## config.mk

```make
export PLATFORM = ihp-sg13g2
export DESIGN_NAME = alu_pipe
export DESIGN_NICKNAME = d
export VERILOG_FILES = /design/src/rtl/alu_pkg.sv /design/src/rtl/alu_muldiv_iter.sv /design/src/rtl/alu_pipe.sv
export SDC_FILE = /design/constraint.sdc
export NUM_CORES = 1
export LEC_CHECK = 0
export BUFFER_PORTS_ARGS = -buffer_cell sg13g2_buf_2
export CAP_MARGIN = 5
export CORE_ASPECT_RATIO = 1.25
export CORE_MARGIN = 25
export CORE_UTILIZATION = 65
export DETAILED_ROUTE_END_ITERATION = 7
export PLACE_DENSITY = 0.85
export SYNTH_ARGS = -nofsm -noshare
export SYNTH_HDL_FRONTEND = slang
export SYNTH_SLANG_ARGS = --single-unit
```

## constraint.sdc

```tcl
create_clock -name clk -period 3.66 [get_ports clk]
set_input_delay 1.098 -clock clk [delete_from_list [all_inputs] [get_ports clk]]
set_output_delay 1.098 -clock clk [all_outputs]
set_load 0.005 [all_outputs]
```

## src/rtl/alu_pkg.sv

```systemverilog
// Shared opcode and FSM types for the pipelined ALU.
// Codes 1_0xxx are multiply/divide (only live with ALU_MULDIV_EN).
package alu_pkg;

  typedef enum logic [4:0] {
    OP_AND    = 5'h00,
    OP_OR     = 5'h01,
    OP_XOR    = 5'h02,
    OP_ADD    = 5'h03,
    OP_SUB    = 5'h04,
    OP_PASS   = 5'h06,
    OP_SLL    = 5'h07,
    OP_SRL    = 5'h08,
    OP_SRA    = 5'h09,
    OP_SLLA   = 5'h0A,
    OP_SLTU   = 5'h0B,
    OP_SLT    = 5'h0C,
    OP_MUL    = 5'h10,
    OP_MULH   = 5'h11,
    OP_MULHSU = 5'h12,
    OP_MULHU  = 5'h13,
    OP_DIV    = 5'h14,
    OP_DIVU   = 5'h15,
    OP_REM    = 5'h16,
    OP_REMU   = 5'h17
  } alu_op_t;

  typedef enum logic [1:0] {
    IDLE = 2'd0,
    BUSY = 2'd1,
    DONE = 2'd2
  } state_t;

  localparam logic [1:0] MD_PFX = 2'b10;

endpackage

```

## src/rtl/alu_muldiv_iter.sv

```systemverilog
// Radix-2 shift-add multiplier and restoring divider, XLEN steps.
// Instantiated by alu_pipe only when ALU_MULDIV_EN is defined.
module alu_muldiv_iter #(
  parameter int XLEN = 32
) (
  input  logic            clk,
  input  logic            rst,
  input  logic            start,
  input  logic            abort,
  input  logic [2:0]      op,
  input  logic [XLEN-1:0] a,
  input  logic [XLEN-1:0] b,
  output logic            done,
  output logic [XLEN-1:0] res
);

  localparam int SHW = $clog2(XLEN);
  localparam logic [SHW-1:0] LAST = SHW'(XLEN - 1);

  logic            busy;
  logic [SHW-1:0]  cnt;
  logic [2:0]      op_q;
  logic            neg_q, negr_q, div0_q;
  logic [XLEN-1:0] a_q, md_q, hi_q, lo_q;
  logic [XLEN-1:0] hi_n, lo_n;
  logic            sa, sb;
  logic [XLEN-1:0] ma, mb;
  logic [XLEN:0]   sum, shf;
  logic            ge;
  logic [XLEN-1:0] sub;
  logic [2*XLEN-1:0] prod;
  logic [XLEN-1:0] quo, rem;

  always_comb begin
    sa = a[XLEN-1] &
         (op inside {3'b001, 3'b010, 3'b100, 3'b110});
    sb = b[XLEN-1] &
         (op inside {3'b001, 3'b100, 3'b110});
    ma = sa ? -a : a;
    mb = sb ? -b : b;
  end

  always_comb begin
    sum = {1'b0, hi_q} + (lo_q[0] ? {1'b0, md_q} : '0);
    shf = {hi_q, lo_q[XLEN-1]};
    ge  = shf >= {1'b0, md_q};
    sub = shf[XLEN-1:0] - md_q;
    if (!op_q[2]) begin
      hi_n = sum[XLEN:1];
      lo_n = {sum[0], lo_q[XLEN-1:1]};
    end else begin
      hi_n = ge ? sub : shf[XLEN-1:0];
      lo_n = {lo_q[XLEN-2:0], ge};
    end
  end

  assign done = busy && (cnt == LAST);

  always_ff @(posedge clk or posedge rst) begin
    if (rst) begin
      busy   <= 1'b0;
      cnt    <= '0;
      op_q   <= '0;
      neg_q  <= 1'b0;
      negr_q <= 1'b0;
      div0_q <= 1'b0;
      a_q    <= '0;
      md_q   <= '0;
      hi_q   <= '0;
      lo_q   <= '0;
    end else if (abort) begin
      busy <= 1'b0;
    end else if (start) begin
      busy   <= 1'b1;
      cnt    <= '0;
      op_q   <= op;
      neg_q  <= sa ^ sb;
      negr_q <= sa;
      div0_q <= (b == '0);
      a_q    <= a;
      md_q   <= op[2] ? mb : ma;
      hi_q   <= '0;
      lo_q   <= op[2] ? ma : mb;
    end else if (busy) begin
      hi_q <= hi_n;
      lo_q <= lo_n;
      cnt  <= cnt + 1'b1;
      if (done) busy <= 1'b0;
    end
  end

  // Final step is taken combinationally so the result lands with done.
  always_comb begin
    prod = {hi_n, lo_n};
    if (neg_q) prod = -prod;
    quo = neg_q ? -lo_n : lo_n;
    rem = negr_q ? -hi_n : hi_n;
    if (div0_q) begin
      quo = '1;
      rem = a_q;
    end
    if (!op_q[2])
      res = (op_q[1:0] == 2'b00) ? prod[XLEN-1:0]
                                 : prod[2*XLEN-1:XLEN];
    else
      res = op_q[1] ? rem : quo;
  end

endmodule

```

## src/rtl/alu_pipe.sv

```systemverilog
// Pipelined ALU with valid/ready handshakes and registered result.
// Define ALU_MULDIV_EN to add the iterative multiply/divide path.
module alu_pipe
  import alu_pkg::*;
#(
  parameter int XLEN = 32
) (
  input  logic            clk,
  input  logic            rst,
  input  logic            i_valid,
  output logic            o_ready,
  input  logic [XLEN-1:0] i_1,
  input  logic [XLEN-1:0] i_2,
  input  logic [4:0]      aluSel,
  input  logic            i_flush,
  output logic            o_valid,
  input  logic            i_ready,
  output logic [XLEN-1:0] result,
  output logic            zero_flag
);

  localparam int SHW = $clog2(XLEN);

  logic [SHW-1:0]  sh;
  logic [XLEN-1:0] sc_res, md_res;
  logic            accept, sc_sel, md_fin;

  assign sh     = i_2[SHW-1:0];
  assign accept = i_valid && o_ready && !i_flush;

  always_comb begin
    sc_res = '0;
    unique case (aluSel)
      OP_AND:  sc_res = i_1 & i_2;
      OP_OR:   sc_res = i_1 | i_2;
      OP_XOR:  sc_res = i_1 ^ i_2;
      OP_ADD:  sc_res = i_1 + i_2;
      OP_SUB:  sc_res = i_1 - i_2;
      OP_PASS: sc_res = i_2;
      OP_SLL:  sc_res = i_1 << sh;
      OP_SRL:  sc_res = i_1 >> sh;
      OP_SRA:  sc_res = $signed(i_1) >>> sh;
      OP_SLLA: sc_res = i_1 << sh;
      OP_SLTU:
        sc_res = {{(XLEN-1){1'b0}}, i_1 < i_2};
      OP_SLT:
        sc_res = {{(XLEN-1){1'b0}},
                  $signed(i_1) < $signed(i_2)};
      default: sc_res = '0;
    endcase
  end

`ifdef ALU_MULDIV_EN
  state_t state, state_n;
  logic   is_md, md_done;

  assign is_md = (aluSel[4:3] == MD_PFX);

  alu_muldiv_iter #(.XLEN(XLEN)) u_md (
    .clk   (clk),
    .rst   (rst),
    .start (accept && is_md),
    .abort (i_flush),
    .op    (aluSel[2:0]),
    .a     (i_1),
    .b     (i_2),
    .done  (md_done),
    .res   (md_res)
  );

  assign o_ready = (state == IDLE) && (!o_valid || i_ready);
  assign sc_sel  = accept && !is_md;
  assign md_fin  = md_done && (state == BUSY);

  always_comb begin
    state_n = state;
    unique case (state)
      IDLE:    if (accept && is_md) state_n = BUSY;
      BUSY:    if (md_done) state_n = DONE;
      DONE:    if (i_ready) state_n = IDLE;
      default: state_n = IDLE;
    endcase
    if (i_flush) state_n = IDLE;
  end

  always_ff @(posedge clk or posedge rst) begin
    if (rst) state <= IDLE;
    else     state <= state_n;
  end
`else
  assign o_ready = !o_valid || i_ready;
  assign sc_sel  = accept;
  assign md_fin  = 1'b0;
  assign md_res  = '0;
`endif

  always_ff @(posedge clk or posedge rst) begin
    if (rst) begin
      o_valid <= 1'b0;
      result  <= '0;
    end else if (i_flush) begin
      o_valid <= 1'b0;
    end else if (sc_sel) begin
      o_valid <= 1'b1;
      result  <= sc_res;
    end else if (md_fin) begin
      o_valid <= 1'b1;
      result  <= md_res;
    end else if (i_ready) begin
      o_valid <= 1'b0;
    end
  end

  assign zero_flag = ~|result;

endmodule

```

==> results of run 1 <==
[kinds of logic (layout without fill, tap and decap cells)]
kind of cell | count (synthesis) | in the layout | synth area share [%]
flops | 33 | 33 | 8.97
compound gates | 484 | 484 | 28.0
simple gates | 657 | 657 | 30.8
mux | 114 | 114 | 11.7
xor+xnor | 75 | 75 | 6.04
buf+inv | 281 | 384 | 14.4
[layout make-up]
type,instances,share of cell area [%]
clock inverter,7,0.207
clock buffer,9,1.15
sequential,33,8.78
inverter,83,2.46
multi-input combinational,1330,75.0
timing repair buffer,285,12.4
[worst reg2reg max path, stage delays in order, from the launching register on]
cell	delay, ns
dfrbpq_1	0.17
nand2b_1	0.08
nand2_1	0.23
a21oi_1	0.40
nand4_1	0.18
a221oi_1	0.21
nand3_1	0.12
a22oi_1	0.11
o21ai_1	0.05
[final timing paths]
kind	to	cells after the start	slack, ns
worst max-delay path	result[29]$_DFFE_PP0P_	15	0.37
worst min-delay path	result[19]$_DFFE_PP0P_	2	0.30
worst max register to register	result[21]$_DFFE_PP0P_	8	1.97
worst min register to register	result[19]$_DFFE_PP0P_	2	0.30
max in group asynchronous	result[8]$_DFFE_PP0P_	5	1.74
min in group asynchronous	result[24]$_DFFE_PP0P_	2	1.28
[metal layers]
layer,GRT usage [%],routed length [um]
Metal2,37.0,22000
Metal3,21.6,22500
Metal4,3.40,9340
Metal5,0.0299,389
[registers in the layout (all words and copies together) (netlist names)]
signal / count
o_valid: 1
result: 32
[power groups by stage]
| stage | registers, W | logic [W] | clock network, W |
|---|---|---|---|
| final | 0.000590 | 0.000915 | 0.000294 |
| after CTS | 0.000590 | 0.000885 | 0.000296 |
| after floorplan | 0.000584 | 0.000656 | 0 |
| after detailed placement | 0.000592 | 0.000880 | 0 |
| after global placement | 0.000590 | 0.000860 | 0 |
| after global routing | 0.000595 | 0.000985 | 0.000308 |
[layout by cell type, fill, tap and decap left out, types with 3 or more instances in the layout]
cell / instances
and3_1: 8
nor2_1: 199
or3_1: 3
nand3b_1: 3
buf_1: 172
inv_1: 89
nor3_1: 31
or2_1: 13
nand3_1: 49
buf_2: 112
nand2b_1: 44
mux2_1: 111
a22oi_1: 52
nand2_2: 3
dfrbpq_1: 33
nor2b_1: 30
and4_1: 4
or4_1: 3
a21o_1: 51
a221oi_1: 65
a21oi_2: 4
nand2_1: 161
nand4_1: 33
o21ai_1: 186
and2_1: 45
a21oi_1: 125
nor4_2: 3
xnor2_1: 42
xor2_1: 33
buf_8: 9
nor4_1: 20
[per-stage QoR]
| step | power [W] | area (um2) |
|---|---|---|
| floorplan | 0.00124 | 18000 |
| global placement | 0.00145 | 18200 |
| detailed placement | 0.00147 | 18200 |
| CTS | 0.00177 | 18400 |
| global route | 0.00189 | 18400 |
| finish | 0.00180 | 18400 |
==> impl_metrics.toml, run 1 <==
[worst_setup_path]
cp-startpoint = "i_2[6]"
critical_path_required_ns = 3.70
worstPathCellList = "buf_2, buf_1, xor2_1, nand2b_1, nor2_1, a221oi_1, a21o_1, nand4_1, buf_1, nand2_2, nand2_1, nand2_1, o21ai_1, a221oi_1, a22oi_1"
start_kind = "primary input"
worstPathArrival_ns = 3.33
path_class = "primary input to flop"
cp_top_family = "compound AO/OA/AOI/OAI gates"
worst-path-max-fanout = 6
r2r_start = "o_valid$_DFFE_PP0P_"
crit_path_max_incr_delay_ns = 0.32
cp-end-kind = "flop"
cp.buffers_inverters = 3
cpMaxStageDelayCell = "a221oi_1"

[floorplanning]
tap_cells = 0
die-area_um2 = 47000
die_h_um = 236
fp.dieW_um = 199
row_count = 48
start_util_pct = 67.0
coreArea_um2 = 26900
pin_count = 109

[timing]
finalClockSkew_ns = 0.00411
worst_pin_slew_ns = 0.439
min_period_over_period_pct = 90.0
drv_fanout = 0
finalHoldViolCount = 0
fin_setup_tns_ns = 0
max_freq_mhz = 304
whs_ns = 0.301
period_needed_ns = 3.29
finalSetupViolCount = 0
rsz0062_at_grt = "no"
slew_headroom_pct = 82.5
worst_slack_ns = 0.367
slew_violations = 0

[synth]
yosys_warnings = 1
ys_ff_latch = 33
yosysSeqAreaShare_pct = 8.97
syn_avg_cell_area_um2 = 11.0
synth.top_cells.by_count = "nor2_1 (199), o21ai_1 (186), nand2_1 (161)"
yosysTopAreaCell = "mux2_1"
synth_cells = 1644
netlist.area_leader.share_pct = 11.2
ys_types = 44
synthFlopType = "dfrbpq_1"
synth.top_cells.by_area = "mux2_1 (11%), o21ai_1 (9.4%), dfrbpq_1 (9.0%), nor2_1 (8.0%), nand2_1 (6.5%)"
synth.most_common_cell = "nor2_1"
syn_area_um2 = 18000
syn_nets = 1718

[power]
power.share.sequential_pct = 32.8
p_leak_nw = 610
clock_power_share_pct = 16.3
power.switching_w = 0.000694
power_frac_comb_pct = 50.9
power.internal_w = 0.00111
power_per_cell_area_nw_per_um2 = 97.8
p_sw_share_pct = 38.6
ir_drop_mv = 2.38

[drt]
drtAntennaViolNets = 0
first_pass_iters = 5
via_per_inst = 7.45
vias = 13000
routed_wl_um = 54200
first_iter_violations = 1564
wl_per_cell_um = 31.0
drc = 0

[placement]
dpl.hpwl_um = 46200
io_buffers = 108
gp_congestion = 0.627
dp.cells = 1731
dp_slack_ns = 0.231

[job]
maxCapViolCount = 0

[grt]
grt_pass1_wl_um = 80700
grtUsageTotal_pct = 15.0
grt_max_degree = 9
grt-ovfl-total = 0
antenna_found_initial = 0
grt_pass1_vias = 11600

[clock_network]
tritoncts = "built"
cts_resized = 0
cts_root_buf = "buf_8"
clockBufferDepth = 2
insertion_delay_ns = 0.17
htreeDepth = 3
cts-hold-fix-buffers = 0
cts_setup_buffers = 0
clkSinkCount = 33
path_clk_slew_ns = 0.03
cts_made_buffers = 9

[cells_and_area]
multiInputGateArea_um2 = 13800
regArea_um2 = 1620
nNetsFinal = 1816
final_cells = 1747
syn2layout_area_growth_pct = 2.12
antenna_cells = 0
postLayoutCoreUtil_pct = 68.4
fillers = 1500
drive_gt1_share_pct = 8.01

[min_path]
hp-class = "flop to flop"
hold_start = "result[19]$_DFFE_PP0P_"

[status]
status = "finished, final reports clean"
No activity file was read; power rests on OpenSTA's default activity.
==> inputs of run 2 (changes only) <==
BUFFER_PORTS_ARGS = -buffer_cell sg13g2_buf_1   (was -buffer_cell sg13g2_buf_2)
==> run 2 against run 1 <==
  * Combinational power down 2%
  * Setup slack better by 0.013 ns
  * Critical path depth down 2
  * Total power down 0.44%
  * Design area down 1.1%
  * Clock power up 2%
  * Core utilization down 0.77 points
  * Sequential share of layout area up 0.10 points
  * Sequential power about the same
  * Clock skew down 0.0012 ns
==> impl_metrics.toml, run 2 (same netlist as run 1, synthesis figures left out) <==
[timing]
finalClockSkew_ns = 0.00295
slew_violations = 0
finalHoldViolCount = 0
min_period_over_period_pct = 89.6
rsz0062_at_grt = "no"
max_freq_mhz = 305
worst_pin_slew_ns = 0.434
fin_setup_tns_ns = 0
finalSetupViolCount = 0
slew_headroom_pct = 82.7
whs_ns = 0.302
drv_fanout = 0
period_needed_ns = 3.28

[floorplanning]
die_h_um = 236
pin_count = 109
tap_cells = 0
start_util_pct = 67.0
row_count = 48
coreArea_um2 = 26900
die-area_um2 = 47000
fp.dieW_um = 199

[grt]
grt_use_metal3_pct = 21.9
grt-ovfl-total = 0
grt_pass1_wl_um = 81800
antenna_found_initial = 0
grt_pass1_vias = 11700
grt_max_degree = 9
grt_most_used_layer = "Metal2"
grtUsageTotal_pct = 15.2
use_metal4_pct = 4.27
grt_use_metal2_pct = 36.6

[drt]
wl_per_cell_um = 31.7
routed_wl_um = 55300
via_per_inst = 7.57
first_iter_violations = 1611
vias = 13200
drc = 0
first_pass_iters = 5
drtAntennaViolNets = 0

[clock_network]
clkSinkCount = 33
cts_resized = 0
cts_made_buffers = 9
tritoncts = "built"
clockBufferDepth = 2
cts_setup_buffers = 0
cts-hold-fix-buffers = 0
htreeDepth = 3
path_clk_slew_ns = 0.03
insertion_delay_ns = 0.17
cts_root_buf = "buf_8"

[worst_setup_path]
r2r_start = "o_valid$_DFFE_PP0P_"
cp-end-kind = "flop"
critical_path.endpoint = "result[29]$_DFFE_PP0P_"
reg2reg_depth = 8
worst-path-max-fanout = 8
start_kind = "primary input"
worstPathArrival_ns = 3.32
critical_path_required_ns = 3.70
path_class = "primary input to flop"
reg2reg_slack_ns = 2.11
r2r_end = "result[21]$_DFFE_PP0P_"
cp-startpoint = "i_2[19]"

[cells_and_area]
syn2layout_area_growth_pct = 0.977
drive_gt1_share_pct = 1.89
largest_registers = "result (32), o_valid (1)"
multiInputGateArea_um2 = 13800
antenna_cells = 0
regMostFlops = "result"
mostFrequentLayoutCells = "buf_1 (278), nor2_1 (199), o21ai_1 (186)"
nNetsFinal = 1815
fillers = 1493
regArea_um2 = 1620
mostFrequentLayoutCell = "buf_1"
largest_reg_flops = 32

[power]
power_per_cell_area_nw_per_um2 = 98.4
ir_drop_mv = 2.88
p_leak_nw = 619

[min_path]
hp-class = "flop to flop"
hold_start = "result[18]$_DFFE_PP0P_"

[placement]
io_buffers = 108
gp_congestion = 0.646
dpl.hpwl_um = 46900

[status]
status = "finished, final reports clean"

[job]
maxCapViolCount = 0
run 2: cell count changes in the layout (fill, tap and decap cells not counted):
cell	before	now
buf_1	172	278
buf_4	1	0
buf_2	112	6
run 2: through the flow:
stage               setup WS [ns]  cell area [um2]  utilization (%)  std cells  total power, W
global placement            0.339            18000             66.7       1730         0.00143
detailed placement          0.306            18000             66.7       1730         0.00145
global route                0.202            18200             67.6       1746         0.00187
floorplan                   0.820            18000                -       1644         0.00124
finish                      0.381            18200             67.6       1746         0.00179
CTS                         0.487            18200             67.6       1746         0.00176
run 2: how the worst min path moves through the flow:
stage                        endpoint  slack (ns)  cells after the start
3_3_place_gp   result[13]$_DFFE_PP0P_        0.29                      2
6_report       result[18]$_DFFE_PP0P_        0.30                      2
2_1_floorplan  result[13]$_DFFE_PP0P_        0.28                      2
5_1_grt        result[25]$_DFFE_PP0P_        0.32                      2
4_1_cts        result[18]$_DFFE_PP0P_        0.30                      2
3_5_place_dp   result[13]$_DFFE_PP0P_        0.29                      2
run 2: where the power goes:
group,switching (W),internal (W)
Sequential,0.0000348,0.000557
Combinational,0.000559,0.000341
Clock,0.000113,0.000186
run 2: critical path, stage by stage:
cell      delay (ns)
buf_1           0.17
inv_1           0.14
o21ai_1         0.17
a22oi_1         0.10
nand3b_1        0.15
a221oi_1        0.27
nand4_1         0.37
a22oi_1         0.31
a21o_1          0.18
o21ai_1         0.09
xnor2_1         0.13
nand2_1         0.08
a22oi_1         0.07
run 2: layout make-up:
cell class / count / share of cell area, %
multi-input combinational: 1330 / 75.9
timing repair buffer: 284 / 11.4
sequential: 33 / 8.88
inverter: 83 / 2.49
clock buffer: 9 / 1.17
clock inverter: 7 / 0.209
run 2: layer usage:
metal	wire length, um	vias to the layer above
Metal1	-	5932
Metal2	22000	5904
Metal3	22900	1325
Metal4	10000	62
Metal5	388	-
==> inputs of run 3 (changes only) <==
CORE_MARGIN = not set   (was 25)
RECOVER_POWER = 50   (was not set)
==> run 3 against run 2 <==
  * Wire length decreased by 2.9%
  * Largest cell class unchanged
  * Design area decreased by 0.38%
  * Total power decreased by 1.0%
  * Highest routed layer unchanged
  * Combinational power decreased by 1%
  * Global-route usage increased by 2.0 points
  * Cell count decreased by 0.57%
  * Register-to-register slack got worse by 0.07 ns
==> impl_metrics.toml, run 3 (same netlist as run 1, synthesis figures left out) <==
[power]
power.share.sequential_pct = 33.3
power.internal_w = 0.00108
ir_drop_mv = 0.970
power_per_cell_area_nw_per_um2 = 97.8
power_frac_comb_pct = 50.3
clock_power_share_pct = 16.4
p_leak_nw = 620
p_sw_share_pct = 38.9
power.switching_w = 0.000690

[timing]
drv_fanout = 0
whs_ns = 0.301
worst_slack_ns = 0.326
min_period_over_period_pct = 91.1
finalHoldViolCount = 0
finalSetupViolCount = 0
rsz0062_at_grt = "no"
fin_setup_tns_ns = 0
finalClockSkew_ns = 0.00345
worst_pin_slew_ns = 0.452
slew_headroom_pct = 82.0
slew_violations = 0
max_freq_mhz = 300
period_needed_ns = 3.33

[cells_and_area]
antenna_cells = 0
fillers = 1499
syn2layout_area_growth_pct = 0.594
final_cells = 1736
postLayoutCoreUtil_pct = 67.4
largest_registers = "result (32), o_valid (1)"
largest_reg_flops = 32
mostFrequentLayoutCell = "buf_1"
mostFrequentLayoutCells = "buf_1 (266), nor2_1 (199), o21ai_1 (186)"
nNetsFinal = 1805
regMostFlops = "result"
drive_gt1_share_pct = 2.02

[status]
status = "finished, final reports clean"

[drt]
drtAntennaViolNets = 0
metal2_length_um = 21300
first_iter_violations = 1858
first_pass_iters = 8
wl_per_cell_um = 31.0
route.metal3.wl_um = 21800
via_per_inst = 7.61
drc = 0
wl_metal4_um = 10200
routed_wl_um = 53700
vias = 13200

[floorplanning]
pin_count = 109
coreArea_um2 = 26900
die_h_um = 221
die-area_um2 = 40700
tap_cells = 0
fp.dieW_um = 184
start_util_pct = 67.0
row_count = 48

[placement]
dp.cells = 1720
io_buffers = 108
dpl.hpwl_um = 45500
dp_slack_ns = 0.247
gp_congestion = 0.652

[grt]
grt_use_metal2_pct = 43.1
grt_pass1_wl_um = 80600
grt_max_degree = 9
use_metal4_pct = 4.00
grt-ovfl-total = 0
antenna_found_initial = 0
grt_use_metal3_pct = 24.1
grtUsageTotal_pct = 17.2
grt_most_used_layer = "Metal2"
grt_pass1_vias = 11600

[worst_setup_path]
cp-end-kind = "flop"
path_class = "primary input to flop"
worstPathArrival_ns = 3.37
critical_path_required_ns = 3.70
start_kind = "primary input"
worst-path-max-fanout = 7

[clock_network]
tritoncts = "built"
cts_made_buffers = 9
htreeDepth = 3
clockBufferDepth = 2
cts_resized = 0
insertion_delay_ns = 0.17
clkSinkCount = 33
cts-hold-fix-buffers = 0
cts_root_buf = "buf_8"
path_clk_slew_ns = 0.03
cts_setup_buffers = 0

[job]
maxCapViolCount = 0

[min_path]
hp-class = "flop to flop"
run 3: cell types whose count changed in the layout (fill, tap and decap cells not counted), sizes merged:
cell	previous run	this run
buf	293	283
run 3: worst max-delay path, cell delays in order:
cell and delay (ns):
buf_1 0.11, nand2b_1 0.16, o21ai_1 0.22, a221oi_1 0.22, o21ai_1 0.17, nand4_1 0.25, a221oi_1 0.41, and2_2 0.21
o21ai_1 0.10, xnor2_1 0.13, a221oi_1 0.19, a22oi_1 0.10
run 3: path summary, 6_finish.rpt:
| path | start | endpoint | slack, ns | depth (start not counted) |
|---|---|---|---|---|
| setup / recovery | i_2[0] | result[26]$_DFFE_PP0P_ | 0.33 | 12 |
| hold / removal | result[12]$_DFFE_PP0P_ | result[12]$_DFFE_PP0P_ | 0.30 | 2 |
| min in group asynchronous | rst | result[28]$_DFFE_PP0P_ | 1.34 | 2 |
| hold reg to reg | result[12]$_DFFE_PP0P_ | result[12]$_DFFE_PP0P_ | 0.30 | 2 |
| setup reg to reg | o_valid$_DFFE_PP0P_ | result[16]$_DFFE_PP0P_ | 2.04 | 9 |
| max in group asynchronous | rst | result[18]$_DFFE_PP0P_ | 1.77 | 4 |
run 3: routing by layer:
layer / vias to the layer above / share of wire [%]
Metal4: 64 / 19
Metal1: 5902 / -
Metal5: - / 0.81
Metal2: 5876 / 40
Metal3: 1374 / 41
run 3: area by class of cell:
type                            instances  area (um2)  share of cell area [%]
Clock inverter                          7        38.1                   0.210
Multi-Input combinational cell       1330       13800                    76.2
Timing Repair Buffer                  274        2000                    11.0
Clock buffer                            9         212                    1.17
Inverter                               83         454                    2.50
Sequential cell                        33        1620                    8.92
run 3: power by group through the flow:
stage          combinational [W]  clock, W  sequential (W)
5_1_grt                 0.000957  0.000306        0.000594
4_1_cts                 0.000859  0.000291        0.000590
6_report                0.000892  0.000292        0.000590
3_5_place_dp            0.000855         0        0.000592
3_3_place_gp            0.000831         0        0.000590
2_1_floorplan           0.000656         0        0.000584
run 3: stage by stage:
stage                     cell area [um2]  power [W]
after floorplan                     18000    0.00124
after global placement              17900    0.00142
final                               18100    0.00177
after detailed placement            17900    0.00145
after CTS                           18100    0.00174
after global routing                18100    0.00186
